<file path="src/rtl/str_sdiv_post.sv">
// str_sdiv_post: pairs unsigned divider results with queued sign/exception tags and restores signs.
// Define STR_SDIV_POST_SAT_EN to saturate divide-by-zero and overflow results.
module str_sdiv_post #(
   parameter int DW        = 8,
   parameter int TAG_DEPTH = 16
) (
   input  logic          clk,
   input  logic          rst_n,
   input  logic          tag_qneg,
   input  logic          tag_rneg,
   input  logic          tag_dz,
   input  logic          tag_valid,
   output logic          tag_ready,
   input  logic [DW-1:0] div_quotient,
   input  logic [DW-1:0] div_remainder,
   input  logic          div_last,
   input  logic          div_valid,
   output logic          div_ready,
   output logic [DW-1:0] out_quotient,
   output logic [DW-1:0] out_remainder,
   output logic          out_dz,
   output logic          out_ovf,
   output logic          out_last,
   output logic          out_valid,
   input  logic          out_ready
);

   localparam int AW = (TAG_DEPTH > 1) ? $clog2(TAG_DEPTH) : 1;
   localparam logic [AW:0] DEPTH_C = (AW+1)'(TAG_DEPTH);

   typedef struct packed {
      logic qneg;
      logic rneg;
      logic dz;
   } tag_t;

   function automatic logic signed [DW-1:0] sign_restore(input logic [DW-1:0] mag, input logic neg);
      logic signed [DW-1:0] s;
      s = $signed(mag);
      return neg ? -s : s;
   endfunction

`ifdef STR_SDIV_POST_SAT_EN
   function automatic logic signed [DW-1:0] sat_quotient(input logic neg);
      return neg ? $signed({1'b1, {(DW-1){1'b0}}}) : $signed({1'b0, {(DW-1){1'b1}}});
   endfunction
`endif

   tag_t          tag_mem_q [TAG_DEPTH];
   tag_t          tag_in;
   tag_t          tag_head;
   logic [AW-1:0] wr_ptr_q, wr_ptr_d;
   logic [AW-1:0] rd_ptr_q, rd_ptr_d;
   logic [AW:0]   count_q, count_d;
   logic          push;
   logic          pop;
   logic          out_free;

   logic signed [DW-1:0] q_res;
   logic signed [DW-1:0] r_res;
   logic                 ovf_res;

   logic [DW-1:0] out_quotient_q, out_quotient_d;
   logic [DW-1:0] out_remainder_q, out_remainder_d;
   logic          out_dz_q, out_dz_d;
   logic          out_ovf_q, out_ovf_d;
   logic          out_last_q, out_last_d;
   logic          out_valid_q, out_valid_d;

   // Handshakes: a result is only consumed when a tag is queued and the output slot can take it.
   assign tag_in    = '{qneg: tag_qneg, rneg: tag_rneg, dz: tag_dz};
   assign tag_head  = tag_mem_q[rd_ptr_q];
   assign tag_ready = (count_q != DEPTH_C);
   assign out_free  = out_ready | ~out_valid_q;
   assign div_ready = (count_q != '0) & out_free;
   assign push      = tag_valid & tag_ready;
   assign pop       = div_valid & div_ready;

   always_comb begin
      wr_ptr_d = wr_ptr_q;
      rd_ptr_d = rd_ptr_q;
      count_d  = count_q;
      if (push) wr_ptr_d = wr_ptr_q + AW'(1);
      if (pop)  rd_ptr_d = rd_ptr_q + AW'(1);
      case ({push, pop})
         2'b10:   count_d = count_q + (AW+1)'(1);
         2'b01:   count_d = count_q - (AW+1)'(1);
         default: count_d = count_q;
      endcase
   end

   always_ff @(posedge clk) begin
      if (push) tag_mem_q[wr_ptr_q] <= tag_in;
   end

   always_ff @(posedge clk or negedge rst_n) begin
      if (!rst_n) begin
         wr_ptr_q <= '0;
         rd_ptr_q <= '0;
         count_q  <= '0;
      end else begin
         wr_ptr_q <= wr_ptr_d;
         rd_ptr_q <= rd_ptr_d;
         count_q  <= count_d;
      end
   end

   // Sign restore of the head result; overflow means a non-negative quotient whose magnitude hit the sign bit.
   always_comb begin
      q_res   = sign_restore(div_quotient, tag_head.qneg);
      r_res   = sign_restore(div_remainder, tag_head.rneg);
      ovf_res = ~tag_head.qneg & div_quotient[DW-1];
`ifdef STR_SDIV_POST_SAT_EN
      if (tag_head.dz) begin
         q_res = sat_quotient(tag_head.qneg);
         r_res = '0;
      end else if (ovf_res) begin
         q_res = sat_quotient(1'b0);
      end
`endif
   end

   always_comb begin
      out_quotient_d  = out_quotient_q;
      out_remainder_d = out_remainder_q;
      out_dz_d        = out_dz_q;
      out_ovf_d       = out_ovf_q;
      out_last_d      = out_last_q;
      out_valid_d     = out_valid_q;
      if (pop) begin
         out_quotient_d  = $unsigned(q_res);
         out_remainder_d = $unsigned(r_res);
         out_dz_d        = tag_head.dz;
         out_ovf_d       = ovf_res;
         out_last_d      = div_last;
         out_valid_d     = 1'b1;
      end else if (out_ready) begin
         out_valid_d     = 1'b0;
      end
   end

   always_ff @(posedge clk or negedge rst_n) begin
      if (!rst_n) begin
         out_quotient_q  <= '0;
         out_remainder_q <= '0;
         out_dz_q        <= 1'b0;
         out_ovf_q       <= 1'b0;
         out_last_q      <= 1'b0;
         out_valid_q     <= 1'b0;
      end else begin
         out_quotient_q  <= out_quotient_d;
         out_remainder_q <= out_remainder_d;
         out_dz_q        <= out_dz_d;
         out_ovf_q       <= out_ovf_d;
         out_last_q      <= out_last_d;
         out_valid_q     <= out_valid_d;
      end
   end

   assign out_quotient  = out_quotient_q;
   assign out_remainder = out_remainder_q;
   assign out_dz        = out_dz_q;
   assign out_ovf       = out_ovf_q;
   assign out_last      = out_last_q;
   assign out_valid     = out_valid_q;

endmodule

</file>
<file path="config.mk">
export PLATFORM = asap7
export DESIGN_NAME = str_sdiv_post
export DESIGN_NICKNAME = d
export VERILOG_FILES = /design/src/rtl/str_sdiv_post.sv
export SDC_FILE = /design/constraint.sdc
export NUM_CORES = 1
export LEC_CHECK = 0
export BUFFER_PORTS_ARGS = -buffer_cell BUFx2_ASAP7_75t_R
export CORE_ASPECT_RATIO = 1.75
export CORE_MARGIN = 3
export CORE_UTILIZATION = 54
export CORNER = TC
export DETAILED_ROUTE_END_ITERATION = 6
export PLACE_DENSITY_LB_ADDON = 0.3
export SYNTH_ARGS = -nofsm -noshare
export SYNTH_HDL_FRONTEND = slang
export SYNTH_SLANG_ARGS = --single-unit
</file>
<file path="constraint.sdc">
# times in ps, capacitances in fF
create_clock -name clk -period 400 [get_ports clk]
set_clock_uncertainty 15 [all_clocks]
set_input_delay 100 -clock clk [delete_from_list [all_inputs] [get_ports clk]]
set_output_delay 100 -clock clk [all_outputs]
set_load 1 [all_outputs]
</file>
==> results_dict.tcl, run 1 <==
set metrics [dict create \
    cp-end-kind "flop" \
    gr-usage-all-layers 0.0526 \
    power_leakage_nw 48.5 \
    path_class "flop to flop" \
    multi_input_area_um2 31.0 \
    num_vias 4213 \
    status "completed" \
    io_buffer_count 46 \
    crit_path_frequent_cell "OA211x2" \
    avgViaCountPerCell 6.45 \
    routedWlPerCell_um 1.91 \
    max_cap_violations 0 \
    avgSynthCellArea_um2 0.131 \
    ios 47 \
    cts_sinks 81 \
    setup_violations 0 \
    crit_arrival_ps 402 \
    min_path_type "input port to async pin" \
    fp.coreArea_um2 111 \
    netlist.area_leader.share 0.226 \
    cts_hold_buffers 0 \
    ant_nets 0 \
    ys_dominant_reg_cell "DFFHQNx1" \
    hold_violations 0 \
    start_util 0.560 \
    die_area_um2 285 \
    yosysMostFrequentCell "AO21x1" \
    synth_commonest_cells "AO21x1 (61), INVx1 (53), NOR2x1 (53)" \
    p_per_area_nw_per_um2 19900 \
    async_reset_ff_frac 0.407 \
    clkTransAtPathRegs_ps 25 \
    gp_congestion 0.570 \
    synth.largest_area_cell "DFFHQNx1" \
    fin_setup_tns_ps 0 \
    grt_max_degree 42 \
    die_width_um 14.1 \
    grt_pass1_vias 3877 \
    period_share 0.923 \
    crit_chain "INVx1, OA211x2, OA33x2, OA211x2, XOR2x2, OA21x2" \
    worst-path-buf-inv 1 \
    syn_area_um2 62.1 \
    cts_resized 0 \
    cp_max_fo 14 \
    cts_made_buffers 9 \
    grt_overflow 0 \
    dpl.hpwl_um 952 \
    synth.distinct_cells 32 \
    yosysSeqAreaShare 0.427 \
    dr.pass1.iters 4 \
    holdWs_ps 40.0 \
    drt_iter0_drc 41 \
    critPathMaxStageDelay_ps 67 \
    slew_violations 0 \
    drive_gt1_frac 0.287 \
    tightest_slew_ps 163 \
    die_h_um 20.2 \
    cts-root-buf "BUFx4" \
    nFillCells 630 \
    cts_tree "done" \
    clk_latency_ps 63 \
    cp_slowest_cell "DFFASRHQNx1" \
    crit_path_start_kind "flop" \
    yosysWarnings 1 \
    clockBufferDepth 2 \
    peakVddDrop_mv 3.97 \
    required_ps 433 \
    syn_to_final_growth_pct 12.7 \
    regArea_um2 26.5 \
    syn_inst 473 \
    diodes 0 \
    rsz0062_at_grt "no" \
    route.final.wire_length_um 1250 \
    path_delay_family "compound AO/OA/AOI/OAI gates" \
    drc_errors 0 \
    rows 51 \
    grt_pass1_wl_um 1970 \
    synth_area_leaders "DFFHQNx1 (23%), DFFASRHQNx1 (20%), AO21x1 (8.6%), NOR2x1 (7.5%), NAND2x1 (5.4%)" \
    total_power_mw 1.39 \
    slew_headroom 0.492 \
    final_nets 573 \
    fmax_mhz 2710 \
    htreeDepth 3 \
    ys_seq_elements 81 \
    period_needed_ps 369 \
    postCtsSetupBuffers 0 \
]
==> final cells by class <==
class,count,area share
tie cells,33,0.0206
flip-flops and latches,81,0.379
multi-input cells,314,0.443
repair buffers,54,0.0579
inverters,53,0.0331
clock buffers,14,0.0221
clock inverters,2,0.00208
well taps,102,0.0425
==> metrics by stage <==
step                std cells  setup WS, ps  utilization  area [um2]
floorplan                 505          8.73            -        63.5
global placement          637          21.6        0.616        68.3
detailed placement        637          14.3        0.616        68.3
CTS                       653          32.8        0.631        70.0
global route              653          21.1        0.631        70.0
finish                    653          30.9        0.631        70.0
==> metal layers <==
metal  GRT usage  wire [um]  vias to the layer above
M3         0.113        659                      185
M7             0          0                        -
M5        0.0185         47                        0
M2         0.109        466                     2316
M4        0.0125         73                       30
M1             -          -                     1682
M6             0          0                        0
==> registers in the layout, summed over array words and instances, names as in the netlist <==
signal / count
out_remainder: 8
out_ovf: 1
wr_ptr_q: 4
out_valid: 1
out_dz: 1
rd_ptr_q: 4
count_q: 5
out_last: 1
out_quotient: 8
tag_mem_q: 48
==> power breakdown <==
| part | switching [mW] | internal, mW | total (mW) |
|---|---|---|---|
| clock | 0.0800 | 0.0689 | 0.149 |
| combinational | 0.314 | 0.376 | 0.691 |
| sequential | 0.101 | 0.448 | 0.549 |
==> placed cells by master (no fill, tap or decap), drive strengths merged, types with 21 or more instances in the layout <==
cell type / netlist / routed
TIEHI: 1 / 33
AO21: 61 / 61
NAND2: 38 / 38
BUF: 24 / 68
DFFHQN: 48 / 48
INV: 53 / 55
NOR2: 53 / 53
OA21: 21 / 21
AND3: 31 / 31
AND2: 22 / 22
OA211: 21 / 21
DFFASRHQN: 33 / 33
==> logic make-up after synthesis <==
kind of cell / count (synthesis) / synth area share
simple gates: 172 / 0.247
compound gates: 122 / 0.199
flops: 81 / 0.427
buf+inv: 77 / 0.0733
xor+xnor: 18 / 0.0465
fa+ha+maj: 2 / 0.00658
other cells: 1 / 0.000705
==> path summary, 6_finish.rpt <==
| check | endpoint | cells after the start | start | slack, ps |
|---|---|---|---|---|
| setup / recovery | out_quotient[4] | 6 | rd_ptr_q[0] | 31 |
| min in group clk | out_valid | 2 | div_valid | 47 |
| hold / removal | out_remainder[5] | 1 | rst_n | 40 |
| max in group asynchronous | wr_ptr_q[2] | 1 | rst_n | 289 |
| hold reg to reg | tag_mem_q[13][1] | 2 | tag_mem_q[13][1] | 52 |
| setup reg to reg | out_quotient[4] | 6 | rd_ptr_q[0] | 31 |
Note: power is estimated with default switching activity, not from simulation.
==> run 2, diff against run 1 <==
--- a/config.mk
+++ b/config.mk
@@ -8,7 +8,7 @@
 export BUFFER_PORTS_ARGS = -buffer_cell BUFx2_ASAP7_75t_R
 export CORE_ASPECT_RATIO = 1.75
 export CORE_MARGIN = 3
-export CORE_UTILIZATION = 54
+export CORE_UTILIZATION = 64
 export CORNER = TC
 export DETAILED_ROUTE_END_ITERATION = 6
 export PLACE_DENSITY_LB_ADDON = 0.3
==> constraint.sdc (replaced) <==
# times in ps, capacitances in fF
create_clock -name clk -period 427 [get_ports clk]
set_clock_uncertainty 15 [all_clocks]
set_input_delay 106.75 -clock clk [delete_from_list [all_inputs] [get_ports clk]]
set_output_delay 106.75 -clock clk [all_outputs]
set_load 1 [all_outputs]
==> results_dict.tcl, run 2 (synthesis results as in run 1) <==
set metrics [dict create \
    hold_violations 0 \
    num_vias 4246 \
    power_leakage_nw 47.6 \
    crit_path_start_kind "flop" \
    cts_hold_buffers 0 \
    r2r_slack_ps 26 \
    cts_tree "done" \
    utilization 0.736 \
    period_share 0.938 \
    path_class "flop to flop" \
    setup_violations 0 \
    gr-usage-all-layers 0.0586 \
    status "completed" \
    max_cap_violations 0 \
    grt_pass1_wl_um 1970 \
    holdWs_ps 45.2 \
    cp-end-kind "flop" \
    p_per_area_nw_per_um2 18600 \
    reg2reg_to "count_q[3]" \
    grt_overflow 0 \
    min_path_type "input port to async pin" \
    cts_made_buffers 9 \
    place_ws_ps 25.0 \
    route.final.wire_length_um 1240 \
    required_ps 462 \
    postCtsSetupBuffers 0 \
    fp.coreArea_um2 93.9 \
    drc_errors 0 \
    dr.pass1.iters 4 \
    peakVddDrop_mv 4.17 \
    period_needed_ps 401 \
    cp_max_fo 5 \
    r2r_start "count_q[3]" \
    drt_iter0_drc 82 \
    tightest_slew_ps 158 \
    rsz0062_at_grt "no" \
    ant_nets 0 \
    timing.final.ws_setup_ps 26.3 \
    cp-startpoint "count_q[3]" \
    die_h_um 19.0 \
    final_cell_mix "AO21x1 (61), INVx1 (54), NOR2x1 (53)" \
    slew_violations 0 \
    cts_sinks 81 \
    htreeDepth 3 \
    final_common_cell "AO21x1" \
    clockBufferDepth 2 \
    top_register "tag_mem_q" \
    die_area_um2 256 \
    finalNonFillerCells 641 \
    slew_headroom 0.507 \
    cts_resized 0 \
    final_nets 569 \
    syn_to_final_growth_pct 11.4 \
    routedWlPerCell_um 1.93 \
    r2r_cells 9 \
    dpl.hpwl_um 937 \
    clk_latency_ps 64 \
    dpl_cell_area_um2 67.7 \
    cts-root-buf "BUFx4" \
    grt_pass1_vias 3930 \
    clkTransAtPathRegs_ps 26 \
    crit_arrival_ps 436 \
    io_buffer_count 46 \
    drive_gt1_frac 0.280 \
    grt_max_degree 42 \
    avgViaCountPerCell 6.62 \
    fin_setup_tns_ps 0 \
    fmax_mhz 2500 \
    total_power_mw 1.28 \
    ios 47 \
    fin_area_um2 69.1 \
    place_inst 625 \
    rows 47 \
    start_util 0.661 \
    diodes 0 \
    largest_reg_flops 48 \
    die_width_um 13.4 \
    gp_congestion 0.552 \
]
run 2: cell types whose count changed in the layout (fill, tap and decap cells not counted):
| cell | before | now |
|---|---|---|
| BUFx10 | 1 | 0 |
| BUFx2 | 47 | 48 |
| BUFx3 | 8 | 4 |
| BUFx4f | 3 | 1 |
| INVx1 | 53 | 54 |
| INVx3 | 2 | 3 |
run 2: critical path, stage by stage, from the launching register on:
cell	delay [ps]
DFFASRHQNx1	74
AND4x1	53
AO221x1	41
NOR2x1	28
FAx1	36
INVx1	25
FAx1	37
AND3x1	34
AO21x1	18
XNOR2x2	24
run 2: routing by layer:
| layer | vias to the layer above | global-route usage | wire length, um |
|---|---|---|---|
| M4 | 43 | 0.0158 | 99 |
| M3 | 254 | 0.130 | 660 |
| M5 | 0 | 0.0204 | 48 |
| M6 | 0 | 0 | 0 |
| M7 | - | 0 | 0 |
| M1 | 1673 | - | - |
| M2 | 2276 | 0.115 | 430 |
run 2: power breakdown:
group / internal (mW) / total (mW) / switching (mW)
registers: 0.420 / 0.518 / 0.0975
clock network: 0.0500 / 0.124 / 0.0742
logic: 0.346 / 0.641 / 0.295
total: 0.816 / 1.28 / 0.466
run 2: area by class of cell:
cell class | instances | area, um2
multi-input cells | 314 | 31.0
flip-flops and latches | 81 | 26.5
fillers | 540 | 24.8
repair buffers | 50 | 3.70
well taps | 94 | 2.74
inverters | 53 | 2.32
tie cells | 33 | 1.44
clock buffers | 12 | 1.18
clock inverters | 4 | 0.262
run 2: worst max-delay path by stage:
| stage | endpoint | cells after the start |
|---|---|---|
| global route | count_q[3] | 9 |
| global placement | count_q[3] | 10 |
| detailed placement | count_q[3] | 10 |
| CTS | count_q[3] | 9 |
| floorplan | count_q[3] | 10 |
| finish | count_q[3] | 9 |
==> run 3, diff against run 2 <==
==> constraint.sdc (replaced) <==
# times in ps, capacitances in fF
create_clock -name clk -period 520 [get_ports clk]
set_clock_uncertainty 15 [all_clocks]
set_input_delay 130 -clock clk [delete_from_list [all_inputs] [get_ports clk]]
set_output_delay 130 -clock clk [all_outputs]
set_load 1 [all_outputs]
==> results_dict.tcl, run 3 (synthesis results as in run 1) <==
set metrics [dict create \
    status "completed" \
    period_share 0.789 \
    final_nets 568 \
    timing.final.ws_setup_ps 110 \
    grt_max_degree 42 \
    place_ws_ps 74.2 \
    top_register "tag_mem_q" \
    route.final.wire_length_um 1250 \
    rows 47 \
    dpl_cell_area_um2 67.6 \
    grt_overflow 0 \
    htreeDepth 3 \
    p_comb_frac 0.483 \
    avgViaCountPerCell 6.73 \
    fin_setup_tns_ps 0 \
    power_frac_seq 0.406 \
    slew_headroom 0.486 \
    ant_nets 0 \
    dr.pass1.iters 4 \
    power_frac_clock 0.111 \
    crit_path_start_kind "flop" \
    die_width_um 13.4 \
    grt_pass1_wl_um 1990 \
    largest_reg_flops 48 \
    postCtsSetupBuffers 0 \
    clk_latency_ps 64 \
    ios 47 \
    tightest_slew_ps 164 \
    dpl.hpwl_um 945 \
    drive_gt1_frac 0.280 \
    diodes 0 \
    cts_tree "done" \
    required_ps 552 \
    drc_errors 0 \
    cts-root-buf "BUFx4" \
    drt_iter0_drc 101 \
    period_needed_ps 410 \
    p_per_area_nw_per_um2 15400 \
    path_class "flop to flop" \
    die_area_um2 256 \
    utilization 0.739 \
    power_leakage_nw 48.0 \
    internal_power_mw 0.686 \
    grt_pass1_vias 3983 \
    crit_arrival_ps 442 \
    setup_violations 0 \
    gp_congestion 0.553 \
    slew_violations 0 \
    fmax_mhz 2440 \
    fin_area_um2 69.4 \
    cp_max_fo 20 \
    p_sw_frac 0.359 \
    cts_hold_buffers 0 \
    die_h_um 19.0 \
    cp-end-kind "flop" \
    clockBufferDepth 2 \
    clkTransAtPathRegs_ps 24 \
    fp.coreArea_um2 93.9 \
    io_buffer_count 46 \
    cts_sinks 81 \
    cts_made_buffers 9 \
    routedWlPerCell_um 1.95 \
    start_util 0.661 \
    cts_resized 0 \
    peakVddDrop_mv 3.53 \
    rsz0062_at_grt "no" \
    max_cap_violations 0 \
    hold_violations 0 \
    p_sw_mw 0.384 \
    syn_to_final_growth_pct 11.7 \
    final_common_cell "AO21x1" \
    gr-usage-all-layers 0.0591 \
    final_cell_mix "AO21x1 (61), INVx1 (53), NOR2x1 (53)" \
    num_vias 4304 \
    min_path_type "flop to flop" \
]
[run 3: cell types whose count changed in the layout (fill, tap and decap cells not counted), sizes merged]
| cell | change |
|---|---|
| BUF | +2 |
| INV | -3 |
[run 3: path summary, 6_finish.rpt]
| kind | start | to | slack [ps] | cells after the start |
|---|---|---|---|---|
| min in group asynchronous | rst_n | count_q[0] | 72 | 1 |
| setup / recovery | rd_ptr_q[1] | out_quotient[2] | 110 | 7 |
| max in group asynchronous | rst_n | out_dz | 380 | 1 |
| hold / removal | tag_mem_q[13][1] | tag_mem_q[13][1] | 50 | 2 |
| setup reg to reg | rd_ptr_q[1] | out_quotient[2] | 110 | 7 |
| hold reg to reg | tag_mem_q[13][1] | tag_mem_q[13][1] | 50 | 2 |
[run 3: cell type report]
type	instances	area (um2)
flip-flops and latches	81	26.5
multi-input cells	314	31.0
inverters	53	2.32
repair buffers	49	3.62
clock buffers	15	1.69
well taps	94	2.74
tie cells	33	1.44
fillers	485	24.5
clock inverters	1	0.0729
[run 3: stage by stage]
step / cells / total power [mW] / hold slack (ps)
finish: 640 / 1.07 / 50.2
CTS: 640 / 1.07 / 50.2
global route: 640 / 1.11 / 53.8
floorplan: 505 / 0.902 / 48.4
detailed placement: 624 / 0.956 / 50.1
global placement: 624 / 0.946 / 49.8
[run 3: power groups by stage]
| stage | clock network [mW] | logic, mW | registers, mW |
|---|---|---|---|
| final | 0.118 | 0.517 | 0.435 |
| after global routing | 0.124 | 0.542 | 0.442 |
| after CTS | 0.119 | 0.517 | 0.434 |
| after detailed placement | 0 | 0.515 | 0.441 |
| after global placement | 0 | 0.506 | 0.440 |
| after floorplan | 0 | 0.493 | 0.409 |
[run 3: critical path, stage by stage, from the launching register on]
cell and delay, ps:
DFFASRHQNx1 128, BUFx3 49, NAND2x1 11, OA211x2 36, OA33x2 50, OA211x2 46
XOR2x2 33, OA21x2 20
[run 3: layer usage]
layer	GRT usage	routed length, um
M7	0	0
M2	0.119	432
M4	0.0157	102
M5	0.0197	39
M3	0.130	670
M6	0	0
